File: config.mk
export PLATFORM = ihp-sg13g2
export DESIGN_NAME = down_counter8
export DESIGN_NICKNAME = d
export VERILOG_FILES = /design/src/rtl/counter_pkg.sv /design/src/rtl/down_counter8.sv
export SDC_FILE = /design/constraint.sdc
export NUM_CORES = 1
export LEC_CHECK = 0
export BUFFER_PORTS_ARGS = -buffer_cell sg13g2_buf_2
export CAP_MARGIN = 25
export CORE_AREA = 18 18 81 84
export DETAILED_ROUTE_END_ITERATION = 10
export DIE_AREA = 0 0 99 102
export SLEW_MARGIN = 20
export SYNTH_ARGS = -nofsm -noshare
export SYNTH_HDL_FRONTEND = slang
export SYNTH_SLANG_ARGS = --single-unit
File: constraint.sdc
create_clock -name clk -period 1 [get_ports clk]
set_clock_uncertainty 0.15 [all_clocks]
set_input_delay 0.05 -clock clk [delete_from_list [all_inputs] [get_ports clk]]
set_output_delay 0.05 -clock clk [all_outputs]
set_load 0.1 [all_outputs]
File: src/rtl/counter_pkg.sv
// Shared definitions for the loadable down-counter: state encoding and default width.
package counter_pkg;

  // Default counter/load width; must match the downstream zero detector input.
  localparam int unsigned CNT_WIDTH_DEFAULT = 8;

  // Counter control states. Encoding 2'd3 is unused and recovers to ST_IDLE.
  typedef enum logic [1:0] {
    ST_IDLE = 2'd0,
    ST_RUN  = 2'd1,
    ST_DONE = 2'd2
  } cnt_state_e;

endpackage

File: src/rtl/down_counter8.sv
// Loadable down-counter feeding the zero detector: load, count enable,
// one-cycle terminal-count pulse, busy status and optional auto-reload.
module down_counter8
  import counter_pkg::*;
#(
  parameter int unsigned WIDTH       = CNT_WIDTH_DEFAULT,
  parameter bit          AUTO_RELOAD = 1'b0
) (
  input  logic             clk,
  input  logic             rst,
  input  logic             load,
  input  logic [WIDTH-1:0] load_val,
  input  logic             en,
  output logic [WIDTH-1:0] cnt_out,
  output logic             busy,
  output logic             done
);

  localparam logic [WIDTH-1:0] CNT_ZERO = {WIDTH{1'b0}};
  localparam logic [WIDTH-1:0] CNT_ONE  = {{(WIDTH-1){1'b0}}, 1'b1};

  cnt_state_e       state_q, state_d;
  logic [WIDTH-1:0] cnt_q, cnt_d;
  logic [WIDTH-1:0] rld_q, rld_d;

  // Next-state logic: load overrides everything, then per-state count/expiry/reload.
  always_comb begin
    state_d = state_q;
    cnt_d   = cnt_q;
    rld_d   = rld_q;
    if (load) begin
      cnt_d = load_val;
      rld_d = load_val;
      if (load_val != CNT_ZERO) begin
        state_d = ST_RUN;
      end else begin
        // A zero load expires immediately so it still produces one done pulse.
        state_d = ST_DONE;
      end
    end else begin
      case (state_q)
        ST_IDLE: begin
          state_d = ST_IDLE;
        end
        ST_RUN: begin
          if (en) begin
            if (cnt_q == CNT_ONE) begin
              cnt_d   = CNT_ZERO;
              state_d = ST_DONE;
            end else if (cnt_q == CNT_ZERO) begin
              // Unreachable in normal operation; never wrap below zero.
              cnt_d   = CNT_ZERO;
              state_d = ST_DONE;
            end else begin
              cnt_d = cnt_q - CNT_ONE;
            end
          end else begin
            cnt_d = cnt_q;
          end
        end
        ST_DONE: begin
          if (AUTO_RELOAD && (rld_q != CNT_ZERO)) begin
            cnt_d   = rld_q;
            state_d = ST_RUN;
          end else begin
            cnt_d   = CNT_ZERO;
            state_d = ST_IDLE;
          end
        end
        default: begin
          // Illegal encoding: return to IDLE, leave the count untouched.
          state_d = ST_IDLE;
        end
      endcase
    end
  end

  // State, count and reload registers with synchronous active-high reset.
  always_ff @(posedge clk) begin
    if (rst) begin
      state_q <= ST_IDLE;
      cnt_q   <= CNT_ZERO;
      rld_q   <= CNT_ZERO;
    end else begin
      state_q <= state_d;
      cnt_q   <= cnt_d;
      rld_q   <= rld_d;
    end
  end

  assign cnt_out = cnt_q;
  assign busy    = (state_q == ST_RUN);
  assign done    = (state_q == ST_DONE);

endmodule

# Yosys cells after proc, flatten, opt, wreduce, memory -nomap -nowiden
# Index checks and enable logic that the tools add are counted.
# word_totals
ff_bits	10
inputBits	12
elab_cells	24
# classes
reduce_logical	5
n_eq_ne	5
n_mux	11
n_addsub	1
# ops
op	n
$mux 8	4
$pmux 8 s2	1
$mux 2	6
$eq 8x1->1 const B	1
$logic_not 8->1	1
$reduce_bool 8->1	1
$sub 8x1->8 const B	1
$ne 4x2->1 const B	1
$reduce_and 2->1	2
$ne 3x3->1 const B	1
$reduce_bool 3->1	1
$eq 2x1->1 const B	1
$eq 2x2->1 const B	1

# Logic depth before layout (Yosys ltp)
# Gate-level depths: netlist of run 1.
# depth
word_depth	6
depth_mapped	5

# Worst setup path after synthesis of run 1
# OpenSTA, ideal clock, no wires.
# synth_timing
path_type	register to register
startpoint	reg state_q[1]
endpoint	reg cnt_q[6] (netlist: cnt_out[6])
stages_incl_launch_ff	5
period_less_slack_ns	1.572
path_slack_ns	-0.572
arrival_time_ns	1.295
n_path_buf	0
path_cell_list	dfrbpq_1 -> nor2b_1 -> nor3_2 -> nand4_1 -> nand3_1
# synth_between
elab_chain_cells	3
word_cells_on_any_way	7
# synth_rtl
element	line_no	text
start, declared	down_counter8.sv:22	cnt_state_e state_q, state_d;
start signal, assigned	down_counter8.sv:85	state_q <= state_d;
$eq 2x2->1 (*)	n/a	
net done	down_counter8.sv:16	output logic done
$pmux 8 s2 or $reduce_bool 3->1 (tied branches)	n/a	
$mux 8 or $reduce_and 2->1 (tied branches)	n/a	
end signal, assigned	down_counter8.sv:86	cnt_q <= cnt_d;
end, declared	down_counter8.sv:23	logic [WIDTH-1:0] cnt_q, cnt_d;
# Mark *: on every way through the listed nets, which the timed path passes. The rest lies on a longest branch.
# A chain may end at the register's enable or synchronous reset.

# Worst setup path after layout of run 1
# layout_timing
startpoint	reg cnt_q[5] (netlist: cnt_out[5])
endpoint	reg cnt_q[6] (netlist: cnt_out[6])
# layout_between
elab_chain_cells	6
word_cells_on_any_way	8
# layout_rtl
element	line_no	text
$sub 8x1->8 or $logic_not 8->1 (tied branches)	down_counter8.sv:55, down_counter8.sv:50	
$mux 8	down_counter8.sv:50	end else if (cnt_q == CNT_ZERO) begin
$mux 8 (*)	down_counter8.sv:47	if (cnt_q == CNT_ONE) begin
$mux 8 (*)	down_counter8.sv:46	if (en) begin
$pmux 8 s2 (*)	down_counter8.sv:41	case (state_q)
$mux 8 (*)	down_counter8.sv:31	if (load) begin
# Every way passes the cells marked *; elsewhere a longest branch is shown, timed or not. The select of a mux whose other input is x is not followed.

==> results of run 1 <==
[per-stage QoR]
step | cells | TNS [ns]
final | 147 | -0.539
after global placement | 129 | -0.201
after CTS | 145 | -0.381
after floorplan | 86 | -1.49
after global routing | 147 | -1.18
after detailed placement | 129 | -0.298
[flip-flops by register name, summed over array words and instances (netlist names)]
| signal | flops |
|---|---|
| state_q | 2 |
| cnt_out | 8 |
[Yosys cell counts]
cell type | count | area, µm²
nor4_2 | 1 | 21.8
nand2b_1 | 1 | 9.07
a21o_1 | 1 | 12.7
or3_2 | 1 | 14.5
nor3_2 | 2 | 32.7
nand3b_1 | 4 | 50.8
mux2_1 | 1 | 18.1
tiehi | 1 | 7.26
or4_1 | 3 | 43.5
a21oi_1 | 2 | 18.1
nor3_1 | 3 | 27.2
or3_1 | 1 | 12.7
or2_2 | 1 | 10.9
inv_1 | 3 | 16.3
buf_4 | 2 | 29.0
a22oi_1 | 1 | 10.8
nor2_1 | 5 | 36.3
nand3_1 | 12 | 109
o21ai_1 | 3 | 27.2
dfrbpq_1 | 10 | 490
nand2_1 | 7 | 50.8
nor4_1 | 4 | 43.5
and2_1 | 1 | 9.07
xnor2_1 | 1 | 14.5
nand4_1 | 2 | 21.8
nor2b_1 | 4 | 36.3
[critical path: stages (launching register included)]
cell and delay [ns]:
dfrbpq_2 0.20, buf_2 0.08, or4_1 0.20, nor4_1 0.16, nand4_1 0.13, nand3_1 0.07
[final cells by class]
cell class	instances	area [µm²]	area share, %
Multi-Input combinational cell	61	671	34.4
Timing Repair Buffer	59	650	33.3
Sequential cell	10	506	26.0
Tie cell	10	72.6	3.72
Clock buffer	4	34.5	1.77
Inverter	3	16.3	0.837
[power groups by stage]
stage / combinational, µW / clock [µW] / sequential, µW
5_1_grt: 339 / 181 / 587
3_5_place_dp: 261 / 0 / 597
6_report: 318 / 153 / 588
4_1_cts: 295 / 159 / 587
3_3_place_gp: 259 / 0 / 595
2_1_floorplan: 98.3 / 0 / 674
[metal layers]
| metal | track usage (%) | vias to the layer above |
|---|---|---|
| Metal5 | 0 | - |
| Metal3 | 6.24 | 37 |
| Metal4 | 0 | 0 |
| Metal1 | - | 418 |
| Metal2 | 13.5 | 410 |
[how the worst max path moves through the flow]
| stage | end | cells after the start | from | slack, ns |
|---|---|---|---|---|
| after floorplan | cnt_out[5]$_SDFFE_PP0P_ | 4 | cnt_out[1]$_SDFFE_PP0P_ | -0.21 |
| after global placement | cnt_out[5]$_SDFFE_PP0P_ | 4 | cnt_out[3]$_SDFFE_PP0P_ | -0.05 |
| after detailed placement | cnt_out[5]$_SDFFE_PP0P_ | 4 | cnt_out[3]$_SDFFE_PP0P_ | -0.08 |
| after CTS | cnt_out[5]$_SDFFE_PP0P_ | 4 | cnt_out[0]$_SDFFE_PP0P_ | -0.07 |
| after global routing | cnt_out[0]$_SDFFE_PP0P_ | 5 | cnt_out[7]$_SDFFE_PP0P_ | -0.16 |
| final | cnt_out[6]$_SDFFE_PP0P_ | 5 | cnt_out[5]$_SDFFE_PP0P_ | -0.10 |
[kinds of logic (layout without fill, tap and decap cells)]
group	after synthesis	after routing	synth area share [%]
flops	10	10	41.7
buf+inv	5	66	3.86
compound gates	7	7	5.87
xor+xnor	1	1	1.24
simple gates	52	52	45.1
mux	1	1	1.55
other cells	1	10	0.618
[repair_timing]
item | CTS | global route
hold buffers | 8 | 0
setup buffers | 5 | 2
pin swaps | 11 | 3
endpoints found under the setup margin | 11 | 15
resized for setup | 10 | 11
endpoints found under the hold margin | 10 | 0
==> flow_metrics.py, run 1 <==
metrics = {
    "status": {
        "status": "complete, but fails checks",
        "violations": "setup timing",
    },
    "critical_path": {
        "critical_path.max_fanout": 3,
        "r2r_end": "cnt_out[6]$_SDFFE_PP0P_",
        "end_kind": "register",
        "start_kind": "register",
        "path_class": "register to register",
        "regToRegStartpoint": "cnt_out[5]$_SDFFE_PP0P_",
        "worst-endpoint-arrival_ns": 1.00,
        "worstRegToRegCells": 5,
        "r2r_slack_ns": -0.10,
        "cp.required_ns": 0.90,
    },
    "floorplanning": {
        "io_pins": 22,
        "start_util_pct": 29.3,
        "num_tap_cells": 0,
        "die_y_um": 102,
        "core_mm2": 0.00401,
        "die_w_um": 99,
        "rows": 17,
        "die_area_mm2": 0.0101,
    },
    "grt": {
        "grt_first_pass_wirelength_um": 5150,
        "antenna_found_initial": 0,
        "overflow": 0,
        "grt_max_degree": 9,
        "grt_util_all_layers_pct": 4.75,
        "grt_pass1_vias": 800,
    },
    "timing": {
        "drv_fanout": 0,
        "layout_setup_ws_ns": -0.101,
        "fmax_mhz": 908,
        "final_max_slew_viol_count": 0,
        "post-route-min-period_ns": 1.10,
        "finalSetupViolCount": 9,
        "worst_pin_slew_ns": 0.269,
        "hold_viol": 0,
        "slew_headroom_pct": 89.3,
        "whs_ns": 0.0159,
        "rsz0062_at_grt": "true",
        "timing.final.crit_share_pct": 110,
    },
    "power_and_ir_drop": {
        "total_power_uw": 1060,
        "leakage_uw": 0.143,
        "pwr-share-comb_pct": 30.0,
        "switching_share_pct": 27.1,
        "intPower_uw": 772,
        "peakVddDrop_mv": 4.36,
        "clkPwrFrac_pct": 14.5,
        "power_density_mw_per_mm2": 543,
        "p_seq_share_pct": 55.5,
        "power.switching_uw": 287,
    },
    "cells_and_area": {
        "final_cell_mix": "buf_2, buf_1, nand3_1, tiehi, dfrbpq_2",
        "drive_gt1_share_pct": 36.7,
        "final_common_cell": "buf_2",
        "fin_util_pct": 48.6,
        "nets": 160,
        "syn_to_final_growth_pct": 66.2,
        "final_area_mm2": 0.00195,
        "num-fill-cells": 243,
        "antenna_cells": 0,
    },
    "place": {
        "dpl-instance-area_mm2": 0.00161,
        "portBuffers": 21,
        "place_ws_ns": -0.0777,
        "dp_hpwl_um": 2400,
        "place_congestion": 0.451,
    },
    "logic_synthesis": {
        "yosysWarningCount": 1,
        "netlist_area_mm2": 0.00117,
        "yosysSeqAreaShare_pct": 41.7,
        "yosys.cell_types.count": 26,
        "syn_inst": 77,
        "post_synth.cell_area_avg_um2": 15.2,
        "ys_ff_latch": 10,
    },
    "routing": {
        "via_count": 865,
        "ant_nets": 0,
        "metal4_wirelength_um": 115,
        "routed.top_layer": "Metal4",
        "routed_wl_um": 3280,
        "wl_metal2_um": 2020,
        "routedWlPerCell_um": 22.3,
        "metal3_wirelength_um": 1150,
        "drc_errors": 0,
        "via_per_inst": 5.88,
        "drt_iter0_markers": 78,
        "firstDrtPassIters": 4,
    },
    "clocking": {
        "clock_latency_ns": 0.16,
        "cts_tree": "built",
        "cts.root.buffer_cell": "buf_2",
        "clockBufferDepth": 2,
        "path_clk_slew_ns": 0.06,
        "cts_buffers": 3,
        "cts.htree.levels": 1,
        "cts_num_sinks": 10,
    },
    "min_path": {
        "hold_depth": 3,
        "holdCritStartpoint": "load",
        "min_to": "state_q[0]$_SDFFE_PP0P_",
        "hold_class": "input port to register",
    },
    "job": {
        "drv_cap": 0,
    },
}
Note: power is estimated with default switching activity, not from simulation.
==> inputs of run 2 (changes only) <==
CELL_PAD_IN_SITES_DETAIL_PLACEMENT = 1   (was default)
CELL_PAD_IN_SITES_GLOBAL_PLACEMENT = 1   (was default)
CTS_BUF_LIST = sg13g2_buf_4   (was default)
PLACE_DENSITY_LB_ADDON = 0.1   (was default)
==> flow_metrics.py, run 2 (synthesis gave the netlist of run 1 again) <==
metrics = {
    "timing": {
        "whs_ns": 0.0264,
        "worst_pin_slew_ns": 0.229,
        "rsz0062_at_grt": "true",
        "drv_fanout": 0,
        "hold_viol": 0,
        "finalSetupViolCount": 10,
        "final_max_slew_viol_count": 0,
        "slew_headroom_pct": 90.9,
        "post-route-min-period_ns": 1.09,
        "setup_tns_ns": -0.563,
        "timing.final.crit_share_pct": 109,
        "fmax_mhz": 914,
        "layout_setup_ws_ns": -0.0938,
    },
    "critical_path": {
        "path_cells": "buf_2 > nor2b_2 > nor3_2 > buf_2 > nand3b_1 > nand3_1",
        "r2r_end": "cnt_out[4]$_SDFFE_PP0P_",
        "worst-endpoint-arrival_ns": 0.99,
        "cp.required_ns": 0.90,
        "worstRegToRegCells": 6,
        "end_kind": "register",
        "r2r_slack_ns": -0.09,
        "start_kind": "register",
        "regToRegStartpoint": "state_q[1]$_SDFFE_PP0P_",
        "cpPeakStageDelay_ns": 0.18,
        "cpMostUsedCell": "buf_2",
        "crit_start": "state_q[1]$_SDFFE_PP0P_",
        "worst_path_max_delay_cell": "dfrbpq_1",
        "critical_path.max_fanout": 4,
        "path_class": "register to register",
    },
    "clocking": {
        "cts_buffers": 3,
        "clockBufferDepth": 2,
        "cts.htree.levels": 1,
        "cts_tree": "built",
        "path_clk_slew_ns": 0.04,
        "cts.root.buffer_cell": "buf_4",
        "clock_latency_ns": 0.17,
        "cts_num_sinks": 10,
    },
    "min_path": {
        "min_to": "state_q[1]$_SDFFE_PP0P_",
        "holdCritStartpoint": "load",
        "hold_depth": 3,
        "hold_class": "input port to register",
    },
    "floorplanning": {
        "start_util_pct": 29.3,
        "die_y_um": 102,
        "io_pins": 22,
        "die_area_mm2": 0.0101,
        "rows": 17,
        "die_w_um": 99,
        "core_mm2": 0.00401,
        "num_tap_cells": 0,
    },
    "grt": {
        "grt_max_degree": 8,
        "grt_util_all_layers_pct": 5.23,
        "overflow": 0,
        "grt_pass1_vias": 897,
        "antenna_found_initial": 0,
        "grt_first_pass_wirelength_um": 5620,
    },
    "routing": {
        "metal3_wirelength_um": 1420,
        "routedWlPerCell_um": 22.9,
        "drt_iter0_markers": 79,
        "firstDrtPassIters": 4,
        "drc_errors": 0,
        "routed_wl_um": 3550,
        "metal4_wirelength_um": 59,
        "routed.top_layer": "Metal4",
        "via_per_inst": 5.17,
        "via_count": 801,
        "wl_metal2_um": 2070,
        "ant_nets": 0,
    },
    "cells_and_area": {
        "multi_input_area_um2": 664,
        "final_cell_mix": "buf_1, buf_2, nand3_1, tiehi",
        "nets": 168,
        "finalNonFillerCells": 155,
        "largest_reg_flops": 8,
        "ff_latch_area_um2": 506,
        "final_common_cell": "buf_1",
        "num-fill-cells": 307,
        "drive_gt1_share_pct": 32.9,
        "antenna_cells": 0,
        "syn_to_final_growth_pct": 69.1,
    },
    "place": {
        "dp_hpwl_um": 2500,
        "place_congestion": 0.471,
        "portBuffers": 21,
        "dp.cells": 131,
    },
    "status": {
        "violations": "setup timing",
        "status": "complete, but fails checks",
    },
    "power_and_ir_drop": {
        "total_power_uw": 1120,
        "peakVddDrop_mv": 7.63,
        "leakage_uw": 0.120,
        "power_density_mw_per_mm2": 566,
    },
    "job": {
        "drv_cap": 0,
    },
}
## run 2: cell count changes in the layout (fill, tap and decap cells not counted), sizes merged
cell         previous run  this run
buf                    55        61
dlygate4sd3             8         9
inv                     3         4
## run 2: report_power, final
group	switching (µW)	internal (µW)
clock	100	113
combinational	189	130
sequential	12.6	577
total	302	821
## run 2: worst max path at each step
stage / endpoint / slack [ns] / cells past startpoint
2_1_floorplan: cnt_out[5]$_SDFFE_PP0P_ / -0.21 / 4
3_3_place_gp: state_q[1]$_SDFFE_PP0P_ / -0.05 / 4
3_5_place_dp: state_q[1]$_SDFFE_PP0P_ / -0.07 / 4
4_1_cts: cnt_out[4]$_SDFFE_PP0P_ / -0.08 / 6
5_1_grt: state_q[1]$_SDFFE_PP0P_ / -0.19 / 4
6_report: cnt_out[4]$_SDFFE_PP0P_ / -0.09 / 6
## run 2: worst max-delay path, delay by kind of cell, from the launching register on
family | cells | cell delay (ns)
AND/OR/NAND/NOR | 4 | 0.43
flip-flops | 1 | 0.18
buffers and inverters | 2 | 0.22
## run 2: stage by stage
stage / util, % / area (µm²) / setup WS, ns
finish: 49.5 / 1980 / -0.0938
global route: 49.5 / 1980 / -0.194
CTS: 47.6 / 1910 / -0.0761
detailed placement: 40.5 / 1630 / -0.0733
global placement: 40.5 / 1630 / -0.0533
floorplan: - / 1260 / -0.209
## run 2: cell type report
cell class | count | area share, %
repair buffers | 67 | 34.1
tie cells | 10 | 3.66
flip-flops and latches | 10 | 25.5
clock buffers | 3 | 2.19
inverters | 3 | 0.823
clock inverters | 1 | 0.274
multi-input cells | 61 | 33.5
## run 2: routing by layer
metal / vias up / GRT usage [%]
Metal1: 434 / -
Metal2: 359 / 13.8
Metal3: 8 / 7.73
Metal4: 0 / 0
Metal5: - / 0
## run 2: what timing repair did
item | 4_1_cts | 5_1_grt
gates resized for setup | 4 | 9
endpoints found under the hold margin | 10 | 0
setup endpoints to repair | 11 | 14
setup buffers | 9 | 3
pin swaps | 12 | 6
hold buffers | 9 | 0
